$ cat src/rtl/match_run_tracker.sv
// match_run_tracker: consecutive-match run tracker for a comparator stream.
// Counts matching samples, tracks the current and longest run of matches,
// and locks once a run reaches THRESH, pulsing run_event on lock entry.
// Optional feature: define MATCH_RUN_TRACKER_MISMATCH_CNT_EN to add the
// mismatch_cnt output counting accepted z=0 samples.
module match_run_tracker #(
  parameter int CNT_W  = 8,
  parameter int RUN_W  = 4,
  parameter int THRESH = 3
) (
  input  logic             clk,
  input  logic             rst_n,
  input  logic             in_valid,
  input  logic             z,
  input  logic             clear,
  output logic             in_ready,
  output logic [CNT_W-1:0] match_cnt,
  output logic [RUN_W-1:0] run_len,
  output logic [RUN_W-1:0] max_run,
  output logic             locked,
  output logic             run_event
`ifdef MATCH_RUN_TRACKER_MISMATCH_CNT_EN
  , output logic [CNT_W-1:0] mismatch_cnt
`endif
);

  typedef enum logic [1:0] {
    IDLE = 2'd0,
    RUN  = 2'd1,
    LOCK = 2'd2
  } state_t;

  localparam logic [RUN_W-1:0] RUN_MAX  = '1;
  localparam logic [CNT_W-1:0] CNT_MAX  = '1;
  localparam logic [RUN_W-1:0] THRESH_V = RUN_W'(THRESH);

  state_t           state, state_next;
  logic             accept;
  logic [RUN_W-1:0] run_len_next;
  logic [RUN_W-1:0] max_run_next;
  logic [CNT_W-1:0] match_cnt_next;
  logic             locked_next;
  logic             run_event_next;
`ifdef MATCH_RUN_TRACKER_MISMATCH_CNT_EN
  logic [CNT_W-1:0] mismatch_cnt_next;
`endif

  // clear blocks acceptance, so a sample offered alongside clear is dropped.
  assign in_ready = ~clear;
  assign accept   = in_valid & in_ready;

  // Next-state and next-statistics computation; clear outranks any sample.
  always_comb begin
    state_next     = state;
    run_len_next   = run_len;
    max_run_next   = max_run;
    match_cnt_next = match_cnt;
    run_event_next = 1'b0;
`ifdef MATCH_RUN_TRACKER_MISMATCH_CNT_EN
    mismatch_cnt_next = mismatch_cnt;
`endif

    if (clear) begin
      state_next     = IDLE;
      run_len_next   = '0;
      max_run_next   = '0;
      match_cnt_next = '0;
`ifdef MATCH_RUN_TRACKER_MISMATCH_CNT_EN
      mismatch_cnt_next = '0;
`endif
    end else if (accept) begin
      if (z) begin
        // Both counters saturate rather than wrap.
        run_len_next   = (run_len == RUN_MAX) ? run_len : run_len + 1'b1;
        match_cnt_next = (match_cnt == CNT_MAX) ? match_cnt : match_cnt + 1'b1;
        case (state)
          IDLE:    state_next = (THRESH == 1) ? LOCK : RUN;
          RUN:     state_next = (run_len_next >= THRESH_V) ? LOCK : RUN;
          LOCK:    state_next = LOCK;
          default: state_next = IDLE;
        endcase
        // Longest run follows the new run length in the same cycle.
        max_run_next   = (run_len_next > max_run) ? run_len_next : max_run;
        // Fire only on the transition into LOCK, never while staying there.
        run_event_next = (state != LOCK) && (state_next == LOCK);
      end else begin
        state_next   = IDLE;
        run_len_next = '0;
`ifdef MATCH_RUN_TRACKER_MISMATCH_CNT_EN
        mismatch_cnt_next = (mismatch_cnt == CNT_MAX) ? mismatch_cnt
                                                      : mismatch_cnt + 1'b1;
`endif
      end
    end
  end

  // locked is registered alongside the state so it is a clean flop output.
  always_comb begin
    locked_next = (state_next == LOCK);
  end

  // State and statistics registers with asynchronous active-low reset.
  always_ff @(posedge clk or negedge rst_n) begin
    if (!rst_n) begin
      state     <= IDLE;
      run_len   <= '0;
      max_run   <= '0;
      match_cnt <= '0;
      locked    <= 1'b0;
      run_event <= 1'b0;
    end else begin
      state     <= state_next;
      run_len   <= run_len_next;
      max_run   <= max_run_next;
      match_cnt <= match_cnt_next;
      locked    <= locked_next;
      run_event <= run_event_next;
    end
  end

`ifdef MATCH_RUN_TRACKER_MISMATCH_CNT_EN
  // Mismatch counter register, reset and cleared like match_cnt.
  always_ff @(posedge clk or negedge rst_n) begin
    if (!rst_n) begin
      mismatch_cnt <= '0;
    end else begin
      mismatch_cnt <= mismatch_cnt_next;
    end
  end
`endif

endmodule

$ cat config.mk
export PLATFORM = asap7
export DESIGN_NAME = match_run_tracker
export DESIGN_NICKNAME = d
export VERILOG_FILES = /design/src/rtl/match_run_tracker.sv
export SDC_FILE = /design/constraint.sdc
export NUM_CORES = 1
export LEC_CHECK = 0
export BUFFER_PORTS_ARGS = -buffer_cell BUFx4_ASAP7_75t_R
export CORE_MARGIN = 1
export CORE_UTILIZATION = 30
export CORNER = WC
export CTS_CLUSTER_DIAMETER = 8
export DETAILED_ROUTE_END_ITERATION = 8
export PLACE_DENSITY_LB_ADDON = 0.15
export SYNTH_ARGS = -nofsm -noshare
export SYNTH_HDL_FRONTEND = slang
export SYNTH_SLANG_ARGS = --single-unit
$ cat constraint.sdc
# times in ps, capacitances in fF
create_clock -name clk -period 360 [get_ports clk]
set_clock_uncertainty 5 [all_clocks]
set_input_delay 36 -clock clk [delete_from_list [all_inputs] [get_ports clk]]
set_output_delay 36 -clock clk [all_outputs]
set_load 0.5 [all_outputs]
$ cat asap7_excerpts/config.mk
# Some lines of asap7/config.mk
# A value set with ?= is a default, which the design's own settings replace.
export DONT_USE_CELLS          = *x1p*_ASAP7* *xp*_ASAP7*
export DONT_USE_CELLS          += SDF* ICG*
export PLACE_DENSITY ?= 0.60
export MIN_ROUTING_LAYER       ?= M2
export MIN_CLK_ROUTING_LAYER   ?= M4
export MAX_ROUTING_LAYER       ?= M7
$ cat asap7_excerpts/tech.lef
# Some lines of asap7/lef/asap7_tech_1x_201209.lef
LAYER M1
  TYPE ROUTING ;
  DIRECTION VERTICAL ;
  PITCH 0.036 ;
  WIDTH 0.018 ;
END M1
LAYER M2
  TYPE ROUTING ;
  DIRECTION HORIZONTAL ;
  WIDTH 0.018 ;
  PITCH 0.045 0.036 ;
END M2
LAYER M3
  TYPE ROUTING ;
  DIRECTION VERTICAL ;
  PITCH 0.036 ;
  WIDTH 0.018 ;
END M3
LAYER M4
  TYPE ROUTING ;
  DIRECTION HORIZONTAL ;
  PITCH 0.048 ;
  WIDTH 0.024 ;
END M4
LAYER M5
  TYPE ROUTING ;
  DIRECTION VERTICAL ;
  PITCH 0.048 ;
  WIDTH 0.024 ;
END M5
LAYER M6
  TYPE ROUTING ;
  DIRECTION HORIZONTAL ;
  PITCH 0.064 ;
  WIDTH 0.032 ;
END M6
LAYER M7
  TYPE ROUTING ;
  DIRECTION VERTICAL ;
  PITCH 0.064 ;
  WIDTH 0.032 ;
  TYPE ROUTING ;
  DIRECTION VERTICAL ;
END M7
# Some lines of asap7/lef/asap7sc7p5t_28_R_1x_220121a.lef
SITE asap7sc7p5t
  CLASS CORE ;
  SIZE 0.054 BY 0.270 ;
END asap7sc7p5t
$ cat asap7_excerpts/setRC.tcl
# Some lines of asap7/setRC.tcl
# kohm/um and fF/um, for estimates until the routed wires are extracted.
set_layer_rc -layer M2 -resistance 4.62311E-02 -capacitance 1.84542E-01
set_layer_rc -layer M3 -resistance 3.63251E-02 -capacitance 1.53955E-01
set_layer_rc -layer M4 -resistance 2.03083E-02 -capacitance 1.89434E-01
set_layer_rc -layer M5 -resistance 1.93005E-02 -capacitance 1.71593E-01
set_layer_rc -layer M6 -resistance 1.18619E-02 -capacitance 1.76146E-01
set_layer_rc -layer M7 -resistance 1.25311E-02 -capacitance 1.47030E-01
set_wire_rc -signal -resistance 3.23151E-02 -capacitance 1.73323E-01
set_wire_rc -clock -resistance 5.13971E-02 -capacitance 1.44549E-01
$ cat asap7_excerpts/cells.lib
/* Parts of the Liberty data used for synthesis and timing (excerpt, values as in the source). It
   holds, for a selection of cell families, the type with the most instances after synthesis of run
   1. It also covers part of the worst setup path after layout of run 1. Delay tables are given for
   some arcs of that path, cut to the rows and columns near its slews and loads. Further tables are
   examples, with their first few index points only. Units and nominal conditions, the same in each
   file, are given once. Everything else is left out. */
/* asap7/lib/NLDM/asap7sc7p5t_AO_RVT_SS_nldm_211120.lib.gz */
library (asap7sc7p5t_AO_RVT_SS_nldm_211120) {
  delay_model : table_lookup;
  capacitive_load_unit (1,ff);
  leakage_power_unit : "1pW";
  time_unit : "1ps";
  voltage_unit : "1V";
  nom_temperature : 100;
  nom_voltage : 0.63;
  operating_conditions (PVT_0P63V_100C) {
    process : 1;
    temperature : 100;
    voltage : 0.63;
  }
  lu_table_template (delay_template_7x7_x1) {
    variable_1 : input_net_transition;
    variable_2 : total_output_net_capacitance;
  }
  cell (AO211x2_ASAP7_75t_R) {
    area : 0.23328;
    pin (Y) {
      direction : output;
      function : "(A1 * A2) + (B) + (C)";
      max_capacitance : 92.16;
      timing () {
        related_pin : "A2";
        timing_sense : positive_unate;
        timing_type : combinational;
        cell_rise (delay_template_7x7_x1) {
          index_1 ("40, 80");
          index_2 ("1.44, 2.88");
          values ( \
            "47.1299, 53.3568", \
            "56.5513, 62.8309" \
          );
        }
      }
    }
    pin (A1) {
      direction : input;
      capacitance : 0.843544;
    }
    pin (A2) {
      direction : input;
      capacitance : 0.793978;
    }
    pin (B) {
      direction : input;
      capacitance : 0.768002;
    }
    pin (C) {
      direction : input;
      capacitance : 0.807729;
    }
  }
}
/* asap7/lib/NLDM/asap7sc7p5t_INVBUF_RVT_SS_nldm_220122.lib.gz */
library (asap7sc7p5t_INVBUF_RVT_SS_nldm_211120) {
  cell (INVx1_ASAP7_75t_R) {
    area : 0.04374;
    leakage_power () {
      value : 707.158;
    }
    pin (Y) {
      direction : output;
      function : "!A";
      max_capacitance : 46.08;
    }
    pin (A) {
      direction : input;
      capacitance : 0.578766;
    }
  }
}
/* asap7/lib/NLDM/asap7sc7p5t_OA_RVT_SS_nldm_211120.lib.gz */
library (asap7sc7p5t_OA_RVT_SS_nldm_211120) {
  lu_table_template (delay_template_7x7_x1) {
    variable_1 : input_net_transition;
    variable_2 : total_output_net_capacitance;
  }
  cell (OAI21x1_ASAP7_75t_R) {
    area : 0.11664;
    pin (Y) {
      direction : output;
      function : "(!A1 * !A2) + (!B)";
      max_capacitance : 46.08;
      timing () {
        related_pin : "A2";
        timing_sense : negative_unate;
        timing_type : combinational;
        cell_rise (delay_template_7x7_x1) {
          index_1 ("20, 40");
          index_2 ("1.44, 2.88, 5.76, 11.52");
          values ( \
            "23.5581, 32.7193, 51.0865, 87.5827", \
            "28.2691, 37.8724, 56.1437, 92.663" \
          );
        }
      }
    }
    pin (A1) {
      direction : input;
      capacitance : 1.02824;
    }
    pin (A2) {
      direction : input;
      capacitance : 0.874367;
    }
    pin (B) {
      direction : input;
      capacitance : 1.16756;
    }
  }
}
/* asap7/lib/NLDM/asap7sc7p5t_SEQ_RVT_SS_nldm_220123.lib */
library (asap7sc7p5t_SEQ_RVT_SS_nldm_220123) {
  lu_table_template (delay_template_7x7) {
    variable_1 : input_net_transition;
    variable_2 : total_output_net_capacitance;
  }
  power_lut_template (passive_power_template_7x1) {
    variable_1 : input_transition_time;
  }
  cell (DFFASRHQNx1_ASAP7_75t_R) {
    area : 0.37908;
    leakage_power () {
      value : 4004.39;
    }
    pin (QN) {
      direction : output;
      function : "IQN";
      max_capacitance : 46.08;
      timing () {
        related_pin : "CLK";
        timing_sense : non_unate;
        timing_type : rising_edge;
        cell_rise (delay_template_7x7) {
          index_1 ("40, 80");
          index_2 ("2.88, 5.76");
          values ( \
            "109.524, 131.846", \
            "120.426, 142.748" \
          );
        }
      }
    }
    pin (CLK) {
      direction : input;
      capacitance : 0.433982;
      internal_power () {
        when : "(!D * !RESETN * !SETN * !QN)";
        rise_power (passive_power_template_7x1) {
          index_1 ("5, 10");
          values ( \
            "0.212268, 0.210696" \
          );
        }
      }
    }
    pin (D) {
      direction : input;
      capacitance : 0.527811;
    }
    pin (RESETN) {
      direction : input;
      capacitance : 0.704025;
    }
    pin (SETN) {
      direction : input;
      capacitance : 1.02641;
    }
    ff (IQN,IQNN) {
      clear : "!SETN";
      clocked_on : "CLK";
      next_state : "!D";
      preset : "!RESETN";
    }
  }
}
/* asap7/lib/NLDM/asap7sc7p5t_SIMPLE_RVT_SS_nldm_211120.lib.gz */
library (asap7sc7p5t_SIMPLE_RVT_SS_nldm_211120) {
  lu_table_template (delay_template_7x7_x1) {
    variable_1 : input_net_transition;
    variable_2 : total_output_net_capacitance;
  }
  power_lut_template (power_template_7x7_x1) {
    variable_1 : input_transition_time;
    variable_2 : total_output_net_capacitance;
  }
  cell (AND2x2_ASAP7_75t_R) {
    area : 0.08748;
    leakage_power () {
      value : 2258.46;
    }
    pin (Y) {
      direction : output;
      function : "(A * B)";
      max_capacitance : 92.16;
      internal_power () {
        related_pin : "B";
        rise_power (power_template_7x7_x1) {
          index_1 ("5, 10, 20");
          index_2 ("1.44, 2.88");
          values ( \
            "0.138848, 0.144898", \
            "0.13715, 0.142799", \
            "0.133599, 0.138831" \
          );
        }
      }
    }
    pin (A) {
      direction : input;
      capacitance : 0.447496;
    }
    pin (B) {
      direction : input;
      capacitance : 0.490388;
    }
  }
  cell (AND3x1_ASAP7_75t_R) {
    area : 0.08748;
    pin (Y) {
      direction : output;
      function : "(A * B * C)";
      max_capacitance : 46.08;
      timing () {
        related_pin : "C";
        timing_sense : positive_unate;
        timing_type : combinational;
        cell_fall (delay_template_7x7_x1) {
          index_1 ("20, 40, 80");
          index_2 ("0.72, 1.44");
          values ( \
            "27.5578, 31.6213", \
            "34.0864, 38.1808", \
            "43.0254, 47.39" \
          );
        }
      }
    }
    pin (A) {
      direction : input;
      capacitance : 0.548668;
    }
    pin (B) {
      direction : input;
      capacitance : 0.511133;
    }
    pin (C) {
      direction : input;
      capacitance : 0.510343;
    }
  }
  cell (NOR2x2_ASAP7_75t_R) {
    area : 0.1458;
    pin (Y) {
      direction : output;
      function : "(!A * !B)";
      max_capacitance : 92.16;
      timing () {
        related_pin : "B";
        timing_sense : negative_unate;
        timing_type : combinational;
        cell_fall (delay_template_7x7_x1) {
          index_1 ("80, 160, 320");
          index_2 ("2.88, 5.76");
          values ( \
            "35.3628, 46.5631", \
            "48.7032, 64.3616", \
            "67.5355, 89.3344" \
          );
        }
      }
    }
    pin (A) {
      direction : input;
      capacitance : 1.81013;
    }
    pin (B) {
      direction : input;
      capacitance : 1.92722;
    }
  }
}
Yosys cells after proc, flatten, opt, wreduce, memory -nomap -nowiden
Index checks and enable logic that the tools add are counted.
{"block": "totals", "register_bits": 20, "out_inout_bits": 19, "mem_count": 0, "romBits": 0, "latch_bits": 0, "mem_bits_rw": 0, "input_bits": 5, "wordCells": 50}
{"block": "classes", "n_eq_ne": 8, "magnitude_cmp": 2, "reduce_logical": 7, "n_addsub": 2, "n_mux": 23, "shifts": 0, "bitwise_logic": 2, "mul": 0, "div": 0}
{"op": "4-bit two-way mux", "count": 8}
{"op": "8-bit two-way mux", "count": 4}
{"op": "2-bit two-way mux", "count": 7}
{"op": "8-bit by 1-bit adder with 8-bit output, second input constant", "count": 1}
{"op": "8-bit == test, second input constant", "count": 1}
{"op": "2-bit == test, second input constant", "count": 3}
{"op": "2-bit one-hot mux with 3 select lines", "count": 1}
{"op": "3-bit AND reduction", "count": 2}
{"op": "2-bit nonzero test", "count": 3}
{"op": "4-bit by 1-bit adder with 4-bit output, second input constant", "count": 1}
{"op": "4-bit == test, second input constant", "count": 1}
{"op": "4-bit by 2-bit >= comparator with 1-bit output, second input constant", "count": 1}
{"op": "4-bit greater-than comparator", "count": 1}
{"op": "2-bit != test, second input constant", "count": 2}
{"op": "1-bit two-way mux", "count": 3}
{"op": "2-bit by 1-bit == test with 1-bit output, second input constant", "count": 1}
{"op": "2-bit logical NOT", "count": 1}
{"op": "1-bit bitwise AND", "count": 1}
{"op": "1-bit logical AND", "count": 1}
{"op": "1-bit inverter", "count": 1}

Depth between registers and ports, before layout
Gate-level depths: netlist of run 1.
{"block": "logic_depth", "word_depth": 13, "mapped_depth": 7, "ltp_nobuf": 5}

Least setup slack after synthesis of run 1
OpenSTA, ideal clock, no wires.
{"block": "synth_path", "kind": "register -> register", "start": "register run_len[2]", "end": "register max_run[3]", "setup_time_ps": 33.0, "slack_ps": -22.8, "required_time_ps": 322.0, "stages_incl_launch_ff": 8, "n_path_buf": 2, "period_less_slack_ps": 382.8, "t_arrival_ps": 344.8, "path_cell_list": "DFFASRHQNx1 -> BUFx6f -> OR2x2 -> AND2x2 -> AO21x1 -> OAI21x1 -> AO32x1 -> BUFx3"}
{"block": "synth_via", "elab_chain_len": 6, "word_cells_on_any_way": 10, "cone_classes": "add/sub: 1; order compare: 1; eq/ne: 1; mux: 5; reduce/logical: 2"}
{"element": "start: declaration", "line": "18", "text": "output logic [RUN_W-1:0] run_len,"}
{"element": "start signal: assignment", "line": "113", "text": "run_len <= run_len_next;"}
{"element": "4-bit by 1-bit adder with 4-bit output / 4-bit == test (equally long branches)", "line": "74", "text": "run_len_next = (run_len == RUN_MAX) ? run_len : run_len + 1'b1;"}
{"element": "4-bit two-way mux *", "line": "74"}
{"element": "parallel branches: the longest is 4 deep, another holds 4-bit greater-than comparator"}
{"element": "end signal: assignment", "line": "114", "text": "max_run <= max_run_next;"}
{"element": "end: declaration", "line": "19", "text": "output logic [RUN_W-1:0] max_run,"}
Mark *: on every way between the ends. The select of a mux whose other input is x is not followed.
A chain may end at the register's enable or synchronous reset.

Worst setup path in the final report of run 1
{"block": "layout_path", "start": "register run_len[0]", "end": "register max_run[2]"}
Same word-level chain as after synthesis.

Cells and area after synthesis of run 1, for the excerpt's cell types
{"lib_cell": "DFFASRHQNx1", "count": 20, "total_area_um2": 7.582}
{"lib_cell": "INVx1", "count": 15, "total_area_um2": 0.656}
{"lib_cell": "AND2x2", "count": 9, "total_area_um2": 0.787}
{"lib_cell": "AND3x1", "count": 8, "total_area_um2": 0.700}
{"lib_cell": "AO211x2", "count": 3, "total_area_um2": 0.700}
{"lib_cell": "NOR2x2", "count": 1, "total_area_um2": 0.146}
{"lib_cell": "OAI21x1", "count": 1, "total_area_um2": 0.117}
{"lib_cell": "other types (28)", "count": 83, "total_area_um2": 9.083}
{"lib_cell": "all cells", "count": 140, "total_area_um2": 19.770}

Worst setup path after layout of run 1, arc by arc
Extracted parasitics: loads include the wires, and delays are computed at the effective capacitance, not at the whole load.
{"block": "layout_path_start", "kind": "register -> register", "launch_clock_arrival_ps": 68.3}
{"lib_cell": "DFFASRHQNx1", "arc": "CLK -> QN", "edge_in_out": "rise -> rise", "input_wire_delay_ps": 0.0, "input_transition_ps": 53.6, "load_fF": 4.82, "cell_delay_ps": 128.1, "t_out_ps": 196.4}
{"lib_cell": "NOR2x2", "arc": "B -> Y", "edge_in_out": "rise -> fall", "input_wire_delay_ps": 0.3, "input_transition_ps": 91.7, "load_fF": 3.99, "cell_delay_ps": 41.8, "t_out_ps": 238.5}
{"lib_cell": "AND3x1", "arc": "C -> Y", "edge_in_out": "fall -> fall", "input_wire_delay_ps": 0.3, "input_transition_ps": 43.8, "load_fF": 0.54, "cell_delay_ps": 33.9, "t_out_ps": 272.7}
{"lib_cell": "AO221x1", "arc": "C -> Y", "edge_in_out": "fall -> fall", "input_wire_delay_ps": 0.0, "input_transition_ps": 11.5, "load_fF": 2.51, "cell_delay_ps": 58.3, "t_out_ps": 331.0}
{"lib_cell": "OAI21x1", "arc": "A2 -> Y", "edge_in_out": "fall -> rise", "input_wire_delay_ps": 0.1, "input_transition_ps": 38.3, "load_fF": 3.48, "cell_delay_ps": 41.1, "t_out_ps": 372.3}
{"lib_cell": "AO211x2", "arc": "A2 -> Y", "edge_in_out": "rise -> rise", "input_wire_delay_ps": 0.2, "input_transition_ps": 63.0, "load_fF": 0.67, "cell_delay_ps": 49.2, "t_out_ps": 421.6}
{"block": "layout_path_end", "t_arrival_ps": 421.7, "required_time_ps": 398.2, "slack_ps": -23.5}

==> results of run 1 <==
-- metal layers --
metal  vias up  wire (um)  track usage  part of all wire
M1         595          -            -                 -
M2         826        156        0.108              0.38
M3          55        213        0.106              0.52
M4          12         25       0.0154             0.061
M5           0         10       0.0169             0.025
M6           0          0            0                 0
M7           -          0            0                 0
-- through the flow --
step / setup TNS (ps) / utilization
floorplan: -50.2 / -
global placement: -65.8 / 0.405
detailed placement: -106 / 0.405
CTS: -104 / 0.416
global route: -249 / 0.417
finish: -125 / 0.417
-- cell families after synthesis --
logic type | after synthesis | synth area share
AND/OR/NAND/NOR | 49 | 0.246
AO/OA/AOI/OAI | 34 | 0.211
buffers and inverters | 33 | 0.131
flip-flops | 20 | 0.383
XOR/XNOR | 3 | 0.0258
other | 1 | 0.00221
-- flip-flops by register name, indices dropped and copies added (netlist names) --
signal	cells
match_cnt	8
max_run	4
run_len	4
state	2
locked	1
run_event	1
-- cells in the mapped netlist --
master,count
BUFx12f,2
NOR3x1,4
AND4x1,2
OR2x2,4
XNOR2x2,1
NOR2x2,1
OAI21x1,1
AO32x1,5
INVx8,1
OA21x2,8
BUFx3,2
OR4x1,1
BUFx2,5
OA211x2,6
OR3x1,7
OR5x1,1
XNOR2x1,2
AOI221x1,1
AO221x1,2
INVx1,15
DFFASRHQNx1,20
AND3x2,1
NOR2x1,6
NAND2x1,2
AND2x4,1
AND3x1,8
INVx2,5
AOI21x1,2
AO211x2,3
BUFx6f,3
AND2x2,9
AO21x1,6
NAND2x2,1
AND4x2,1
TIEHIx1,1
-- repair_timing --
| item | CTS | global route |
|---|---|---|
| pin swaps | 6 | 0 |
| endpoints found under the hold margin | 22 | 0 |
| hold buffers | 4 | 0 |
| endpoints found under the setup margin | 11 | 14 |
| resized for setup | 1 | 1 |
| setup buffers | 2 | 1 |
| cloned | 0 | 0 |
-- worst max-delay path: stages (launching register included) --
cell and delay (ps):
DFFASRHQNx1 128, NOR2x2 42, AND3x1 34, AO221x1 58, OAI21x1 41, AO211x2 49
-- worst paths after layout --
path	end	slack (ps)	cells past startpoint
worst min-delay path	locked$_DFF_PN0_	24	4
worst max register to register	max_run[2]$_DFFE_PN0P_	-23	5
worst max-delay path	max_run[2]$_DFFE_PN0P_	-23	5
worst min register to register	run_event$_DFF_PN0_	99	1
min in group asynchronous	match_cnt[6]$_DFFE_PN0P_	25	3
max in group asynchronous	max_run[2]$_DFFE_PN0P_	286	3
-- power groups by stage --
| stage | combinational, mW | clock, mW | sequential, mW |
|---|---|---|---|
| final | 0.0180 | 0.0222 | 0.0310 |
| after global routing | 0.0190 | 0.0244 | 0.0311 |
| after CTS | 0.0179 | 0.0229 | 0.0310 |
| after detailed placement | 0.0171 | 0 | 0.0321 |
| after global placement | 0.0170 | 0 | 0.0320 |
| after floorplan | 0.0126 | 0 | 0.0319 |
-- layout make-up --
class                      instances  share of cell area
tap                               58              0.0643
multi-input combinational         86               0.366
clock buffer                       3             0.00831
tie                               20              0.0333
timing repair buffer              61               0.198
inverter                          21              0.0416
sequential                        20               0.288
==> results.md, run 1 <==
* Outcome: finished with violations
* Violated checks: setup timing
* Commonest non-fill, non-tap cell in the layout: BUFx2
* Multi-input logic area at 9.62 um2
* Mean Syn Cell Area at 0.141 um2
* Combinational fraction of design power at 0.253
* Fin. max-slew vios at 0
* Starting density of the core at 0.314
* WL/cell at 1.51 um
* 1st-iter DRT viols at 17
* Hold Slack at 24.1 ps
* Peak supply drop at 0.883 mV
* Aggregate global routing overflow at 0
* Reg2reg start: run_len[0]$_DFFE_PN0P_
* Synth top area share at 0.383
* Crit Path Max Fanout at 6
* Power per standard cell area at 2710 nW/um2
* Vias in the first global route at 1470
* Num CTS Buffers at 3
* Core Footprint at 63.0 um2
* Die Height at 10.1 um
* Synth Warn # at 1
* Clk pwr share at 0.312
* DP HPWL at 323 um
* RSZ-0062 raised after global routing: yes
* Register area at 7.58 um2
* Setup crit end kind: flop
* Rel. slew slack at 0.568
* Vias after detailed routing at 1488
* Worst slack, placed at -23.2 ps
* Synth cell types at 35
* Drt pass-1 iters at 3
* Largest net degree at the start of global routing at 21
* I/O pin cnt at 24
* Flop pwr share at 0.435
* DRC at 0
* # diodes at 0
* Cell Area, Synth at 19.8 um2
* CP Class: reg2reg
* TritonCTS clock tree: built
* Worst-Skew Late Latency at 69 ps
* Inst Count DP at 259
* NetSw at 25.9 uW
* Top post-synthesis cells by area: DFFASRHQNx1, OA21x2, AND2x2
* Area leader, netlist: DFFASRHQNx1
* Final cell count without fillers at 269
* H-tree levels at 1
* Filler cells at 342
* Switching Fraction at 0.363
* Die ar. at 102 um2
* CP arrival at 422 ps
* Sequential area share after synthesis at 0.383
* Fmax at 2610 MHz
* Leakage at 358 nW
* Most frequent cells in the layout: BUFx2, BUFx4, DFFASRHQNx1, TIEHIx1, INVx1
* Placed cell area at 25.5 um2
* Clk sinks at 20
* Worst slew pin tran at 138 ps
* Crit path launch type: flop
* Crit path from: run_len[0]$_DFFE_PN0P_
* Final setup fails at 11
* Worst-path clk slew at 54 ps
* Final total power at 71.3 uW
* Mapped Cells at 140
* Placer Congestion at 0.533
* Required @ worst endpoint at 398 ps
* Chip Width at 10.1 um
* Syn-to-layout area delta at 33.0%
* Internal Pwr Total at 45.0 uW
* Drt via density at 5.53
* Layout Nets at 218
* Layout cell share with drive strength beyond 1 at 0.507
* Hold_sp: clear
* Seq cells post-synth at 20
* Tcrit/Tclk final at 1.07
* Number of buffer cells added on primary ports at 23
* Hold Violations, Final at 0
* Final setup margin at -23.5 ps
* Max Root-Sink Buffers at 2
* Row cnt at 29
* HP Class: in2reg
* Fin area at 26.3 um2
* Total Wirelength at 407 um
* CTS Root Cell: BUFx2
* First-pass GRT wire length at 656 um
* Maxcap violations at 0
* Final min period at 383 ps
* Detail Route Antenna Nets at 0
* GRT Total Usage at 0.0509
Power figures use the tool's default switching activity.
==> run 2, diff against run 1 <==
--- a/config.mk
+++ b/config.mk
@@ -5,12 +5,14 @@
 export SDC_FILE = /design/constraint.sdc
 export NUM_CORES = 1
 export LEC_CHECK = 0
-export BUFFER_PORTS_ARGS = -buffer_cell BUFx4_ASAP7_75t_R
+export CELL_PAD_IN_SITES_DETAIL_PLACEMENT = 0
+export CELL_PAD_IN_SITES_GLOBAL_PLACEMENT = 1
 export CORE_MARGIN = 1
 export CORE_UTILIZATION = 30
 export CORNER = WC
 export CTS_CLUSTER_DIAMETER = 8
 export DETAILED_ROUTE_END_ITERATION = 8
+export DONT_BUFFER_PORTS = 1
 export PLACE_DENSITY_LB_ADDON = 0.15
 export SYNTH_ARGS = -nofsm -noshare
 export SYNTH_HDL_FRONTEND = slang
==> run 2 against run 1 <==
Effect of this change:
- the run still ends with setup timing unresolved
- first-iteration DRC count rose by 140%
- wire length fell by 5.2%
- sequential share of layout area rose by 2.9 points
- combinational power fell by 17%
- cell area fell by 9.0%
- via count fell by 6.1%
- highest routed layer unchanged
- register-to-register slack improved by 7 ps
- clock-buffer cell count did not move
- critical endpoint is now match_cnt[2]$_DFFE_PN0P_
==> results.md, run 2 (synthesized netlist as in run 1, its figures left out) <==
* Peak supply drop at 0.846 mV (-4.3%)
* I/O pin cnt at 24 (unchanged)
* Setup crit end kind: flop
* H-tree levels at 1 (unchanged)
* Placed cell area at 22.9 um2 (-10%)
* First-pass GRT wire length at 595 um (-9.3%)
* Die Height at 10.1 um (unchanged)
* Aggregate global routing overflow at 0 (unchanged)
* Final total power at 67.6 uW (-5.1%)
* Leakage at 281 nW (-22%)
* CP arrival at 414 ps (-8 ps)
* Vias after detailed routing at 1397 (-6.1%)
* Hold Slack at 9.50 ps (-14.6 ps)
* Regs by FF count: match_cnt: 8 flops, max_run: 4 flops, run_len: 4 flops
* RSZ-0062 raised after global routing: yes
* Crit path launch type: flop
* Max Root-Sink Buffers at 2 (unchanged)
* Drt pass-1 iters at 3 (unchanged)
* Core Footprint at 63.0 um2 (unchanged)
* Worst slack, placed at -17.7 ps (+5.51 ps)
* WL/cell at 1.57 um (+3.7%)
* Crit Path Max Fanout at 4 (-2)
* Tcrit/Tclk final at 1.04 (-0.0206)
* Violated checks: setup timing
* Die ar. at 102 um2 (unchanged)
* Total Wirelength at 386 um (-5.2%)
* Detail Route Antenna Nets at 0 (unchanged)
* Num CTS Buffers at 3 (unchanged)
* Worst-path clk slew at 51 ps (-3 ps)
* Fin area at 23.9 um2 (-9.0%)
* Worst-Skew Late Latency at 67 ps (-2 ps)
* Worst slew pin tran at 137 ps (-1.19 ps)
* GRT Total Usage at 0.0461 (-0.00476)
* Max reg flops at 8 (unchanged)
* Layout cell share with drive strength beyond 1 at 0.447 (-0.0603)
* Hold Crit Endpoint: match_cnt[2]$_DFFE_PN0P_
* Rel. slew slack at 0.572 (+0.00372)
* Number of buffer cells added on primary ports at 0 (-100%)
* Reg2reg start: match_cnt[1]$_DFFE_PN0P_
* Final setup fails at 10 (-1)
* Maxcap violations at 0 (unchanged)
* Outcome: finished with violations
* Clk sinks at 20 (unchanged)
* Syn-to-layout area delta at 21.0%
* TritonCTS clock tree: built
* Fin. max-slew vios at 0 (unchanged)
* CP Class: reg2reg
* Final setup margin at -16.1 ps (+7.43 ps)
* HP Class: in2reg
* Final min period at 376 ps (-7.43 ps)
* R2R cell count at 5 (unchanged)
* Power per standard cell area at 2830 nW/um2 (+4.3%)
* Critical R2R Capture: match_cnt[2]$_DFFE_PN0P_
* CTS Root Cell: BUFx2
* Largest net degree at the start of global routing at 21 (unchanged)
* Hold_sp: clear
* Starting density of the core at 0.314 (unchanged)
* Fmax at 2660 MHz (+2.0%)
* DP HPWL at 303 um (-6.0%)
* Biggest cell delay along the critical path at 106 ps (-22 ps)
* Hold Violations, Final at 0 (unchanged)
* Setup TNS at -116 ps (+9.16 ps)
* Row cnt at 29 (unchanged)
* CP max stage cell: DFFASRHQNx1
* DRC at 0 (unchanged)
* Drt via density at 5.68 (+2.7%)
* Placer Congestion at 0.536 (+0.49%)
* Chip Width at 10.1 um (unchanged)
* Commonest non-fill, non-tap cell in the layout: BUFx2
* Most frequent cells in the layout: BUFx2, DFFASRHQNx1, TIEHIx1
* Layout Nets at 195 (-11%)
* R2r setup slk at -16 ps (+7 ps)
* Top reg by flops: match_cnt
* 1st-iter DRT viols at 41 (+24)
* Critical path cell sequence: OR5x1 -> OA211x2 -> AND3x2 -> BUFx3 -> NOR3x1
* Crit path from: match_cnt[1]$_DFFE_PN0P_
* # diodes at 0 (unchanged)
* Hold Crit Depth at 2 (-2)
* Vias in the first global route at 1238 (-16%)
* Required @ worst endpoint at 398 ps (about the same)
## run 2: area by class of cell
type,count,area (um2)
inverters,21,1.09
tie cells,20,0.875
multi-input cells,86,9.62
flip-flops and latches,20,7.58
repair buffers,38,2.84
clock buffers,3,0.219
well taps,58,1.69
fillers,310,39.1
## run 2: worst max-delay path, delay by kind of cell, from the launching register on
kind | cells | cell delay, ps
and+or+nand+nor | 3 | 144
AOI/OAI and AO/OA | 1 | 67
buffers and inverters | 1 | 29
DFF | 1 | 106
## run 2: where the power goes
group / leakage, nW / internal [mW] / total [mW] / switching (mW)
combinational: 242 / 0.00593 / 0.0150 / 0.00887
clock: 2.83 / 0.00677 / 0.0216 / 0.0148
sequential: 36.6 / 0.0300 / 0.0310 / 0.000970
## run 2: how the worst max path moves through the flow
stage / end / depth (start not counted)
after floorplan: max_run[3]$_DFFE_PN0P_ / 7
after global routing: max_run[2]$_DFFE_PN0P_ / 5
after detailed placement: max_run[2]$_DFFE_PN0P_ / 5
final: match_cnt[2]$_DFFE_PN0P_ / 5
after CTS: max_run[1]$_DFFE_PN0P_ / 5
after global placement: max_run[2]$_DFFE_PN0P_ / 5
## run 2: routing by layer
metal,up-vias,track usage,wire [um],share of wire
M1,548,-,-,-
M2,766,0.110,164,0.42
M3,65,0.0843,173,0.45
M4,18,0.0187,34,0.088
M5,0,0.0131,14,0.036
M6,0,0,0,0
M7,-,0,0,0
## run 2: repair_timing
action / in CTS / in global routing
hold buffers: 6 / 0
pin swaps: 6 / 7
resized for setup: 1 / 1
setup buffers: 1 / 3
endpoints found under the hold margin: 39 / 0
setup endpoints to repair: 12 / 13
## run 2: per-stage QoR
| stage | utilization | std cells |
|---|---|---|
| detailed placement | 0.364 | 233 |
| finish | 0.380 | 246 |
| CTS | 0.376 | 243 |
| global placement | 0.364 | 233 |
| floorplan | - | 159 |
| global route | 0.380 | 246 |
==> run 3, diff against run 2 <==
--- a/config.mk
+++ b/config.mk
@@ -13,7 +13,8 @@
 export CTS_CLUSTER_DIAMETER = 8
 export DETAILED_ROUTE_END_ITERATION = 8
 export DONT_BUFFER_PORTS = 1
-export PLACE_DENSITY_LB_ADDON = 0.15
+export PLACE_DENSITY_LB_ADDON = 0.12
+export REMOVE_ABC_BUFFERS = 1
 export SYNTH_ARGS = -nofsm -noshare
 export SYNTH_HDL_FRONTEND = slang
 export SYNTH_SLANG_ARGS = --single-unit
==> run 3 against run 2 <==
Effect of this change:
- the run still ends with setup timing unresolved
- wire length rose by 3.4%
- highest routed layer unchanged
- sequential share of layout area did not move
- final cell count fell by 0.41%
- critical endpoint is now max_run[0]$_DFFE_PN0P_
- sequential power barely moved
- critical path depth did not move
- die area did not move
==> results.md, run 3 (synthesized netlist as in run 1, its figures left out) <==
* Outcome: finished with violations
* Violated checks: setup timing
* Commonest non-fill, non-tap cell in the layout: BUFx2
* Max reg flops at 8 (unchanged)
* Top reg by flops: match_cnt
* Final total power at 76.8 uW (+14%)
* Leakage at 274 nW (-2.5%)
* Worst-path clk slew at 56 ps (+5 ps)
* Power per standard cell area at 3210 nW/um2 (+14%)
* Max Root-Sink Buffers at 2 (unchanged)
* Hold Violations, Final at 0 (unchanged)
* Worst-Skew Late Latency at 69 ps (+2 ps)
* Die ar. at 102 um2 (unchanged)
* Number of buffer cells added on primary ports at 0 (unchanged)
* Vias in the first global route at 1340 (+8.2%)
* Regs by FF count: match_cnt: 8 flops, max_run: 4 flops, run_len: 4 flops
* Fmax at 2670 MHz (+0.56%)
* First-pass GRT wire length at 636 um (+6.9%)
* Core Footprint at 63.0 um2 (unchanged)
* Aggregate global routing overflow at 0 (unchanged)
* Most frequent cells in the layout: BUFx2, DFFASRHQNx1, TIEHIx1
* Tcrit/Tclk final at 1.04 (-0.00580)
* Total Wirelength at 399 um (+3.4%)
* Drt via density at 5.74 (+1.1%)
* H-tree levels at 1 (unchanged)
* Die Height at 10.1 um (unchanged)
* Crit path launch type: flop
* Detail Route Antenna Nets at 0 (unchanged)
* Placer Congestion at 0.537 (+0.28%)
* I/O pin cnt at 24 (unchanged)
* Final setup margin at -14.0 ps (+2.09 ps)
* Fin. max-slew vios at 0 (unchanged)
* WL/cell at 1.63 um (+3.8%)
* CP arrival at 414 ps (about the same)
* Layout Nets at 193 (-1.0%)
* Vias after detailed routing at 1407 (+0.72%)
* DRC at 0 (unchanged)
* Num CTS Buffers at 3 (unchanged)
* Setup crit end kind: flop
* 1st-iter DRT viols at 20 (-51%)
* Worst slew pin tran at 139 ps (+1.97 ps)
* Final min period at 374 ps (-2.09 ps)
* GRT Total Usage at 0.0500 (+0.00386)
* Rel. slew slack at 0.566 (-0.00615)
* Setup TNS at -73.0 ps (+42.7 ps)
* Row cnt at 29 (unchanged)
* Peak supply drop at 1.49 mV (+76%)
* Layout cell share with drive strength beyond 1 at 0.444 (-0.00296)
* Final setup fails at 7 (-3)
* Crit Path Max Fanout at 5 (+1)
* Maxcap violations at 0 (unchanged)
* HP Class: in2reg
* CP Class: reg2reg
* RSZ-0062 raised after global routing: yes
* # diodes at 0 (unchanged)
* Starting density of the core at 0.314 (unchanged)
* Largest net degree at the start of global routing at 21 (unchanged)
* Required @ worst endpoint at 400 ps (+2 ps)
* Chip Width at 10.1 um (unchanged)
* CTS Root Cell: BUFx2
* TritonCTS clock tree: built
* Syn-to-layout area delta at 21.0% (unchanged)
* DP HPWL at 314 um (+3.5%)
* Drt pass-1 iters at 3 (unchanged)
* Clk sinks at 20 (unchanged)
-- run 3: changes by cell type in the layout (fill, tap and decap cells not counted), sizes merged --
cell  change
BUF       -1
-- run 3: through the flow --
step                      area [um2]  setup slack, ps  std cells   util  hold WS (ps)
final                           23.9            -14.0        245  0.380          7.76
after floorplan                 19.1            -25.7        147      -          2.75
after CTS                       23.9            -17.3        245  0.380          5.07
after global placement          22.9            -9.85        233  0.364          3.49
after detailed placement        22.9            -13.7        233  0.364          3.50
after global routing            23.9            -25.0        245  0.380          1.85
-- run 3: layout make-up --
type,instances,area (um2)
fill,340,39.1
multi-input combinational,86,9.56
sequential,20,7.58
timing repair buffer,36,2.73
tap,58,1.69
inverter,21,1.09
tie,20,0.875
clock buffer,4,0.394
-- run 3: path summary, 6_finish.rpt --
path,start,slack [ps],to,depth (start not counted)
worst max-delay path,run_len[2]$_DFFE_PN0P_,-14,max_run[0]$_DFFE_PN0P_,5
worst min-delay path,z,8,locked$_DFF_PN0_,2
worst max register to register,run_len[2]$_DFFE_PN0P_,-14,max_run[0]$_DFFE_PN0P_,5
worst min register to register,state[1]$_DFF_PN0_,100,run_event$_DFF_PN0_,1
max in group asynchronous,rst_n,295,match_cnt[2]$_DFFE_PN0P_,3
min in group asynchronous,rst_n,16,run_event$_DFF_PN0_,3
-- run 3: repair_timing --
| action | in CTS | in global routing |
|---|---|---|
| endpoints found under the hold margin | 39 | 0 |
| hold buffers | 6 | 0 |
| endpoints found under the setup margin | 9 | 12 |
| resized for setup | 1 | 1 |
| setup buffers | 2 | 0 |
| pin swaps | 7 | 2 |
-- run 3: power by group --
part           leakage [nW]  internal (mW)  switching (mW)
logic                   231        0.00622         0.00925
registers              36.6         0.0300        0.000760
clock network          6.13         0.0140          0.0163
-- run 3: critical path: stages, from the launching register on --
cell,delay [ps]
DFFASRHQNx1,109
BUFx3,43
AO221x1,46
AO221x1,58
OAI21x1,40
AO211x2,48
-- run 3: routing by layer --
metal	up-vias	GRT usage	wire length, um
M2	789	0.0937	142
M6	0	0	0
M4	12	0.0284	38
M7	-	0	0
M3	60	0.107	204
M1	546	-	-
M5	0	0.0131	14
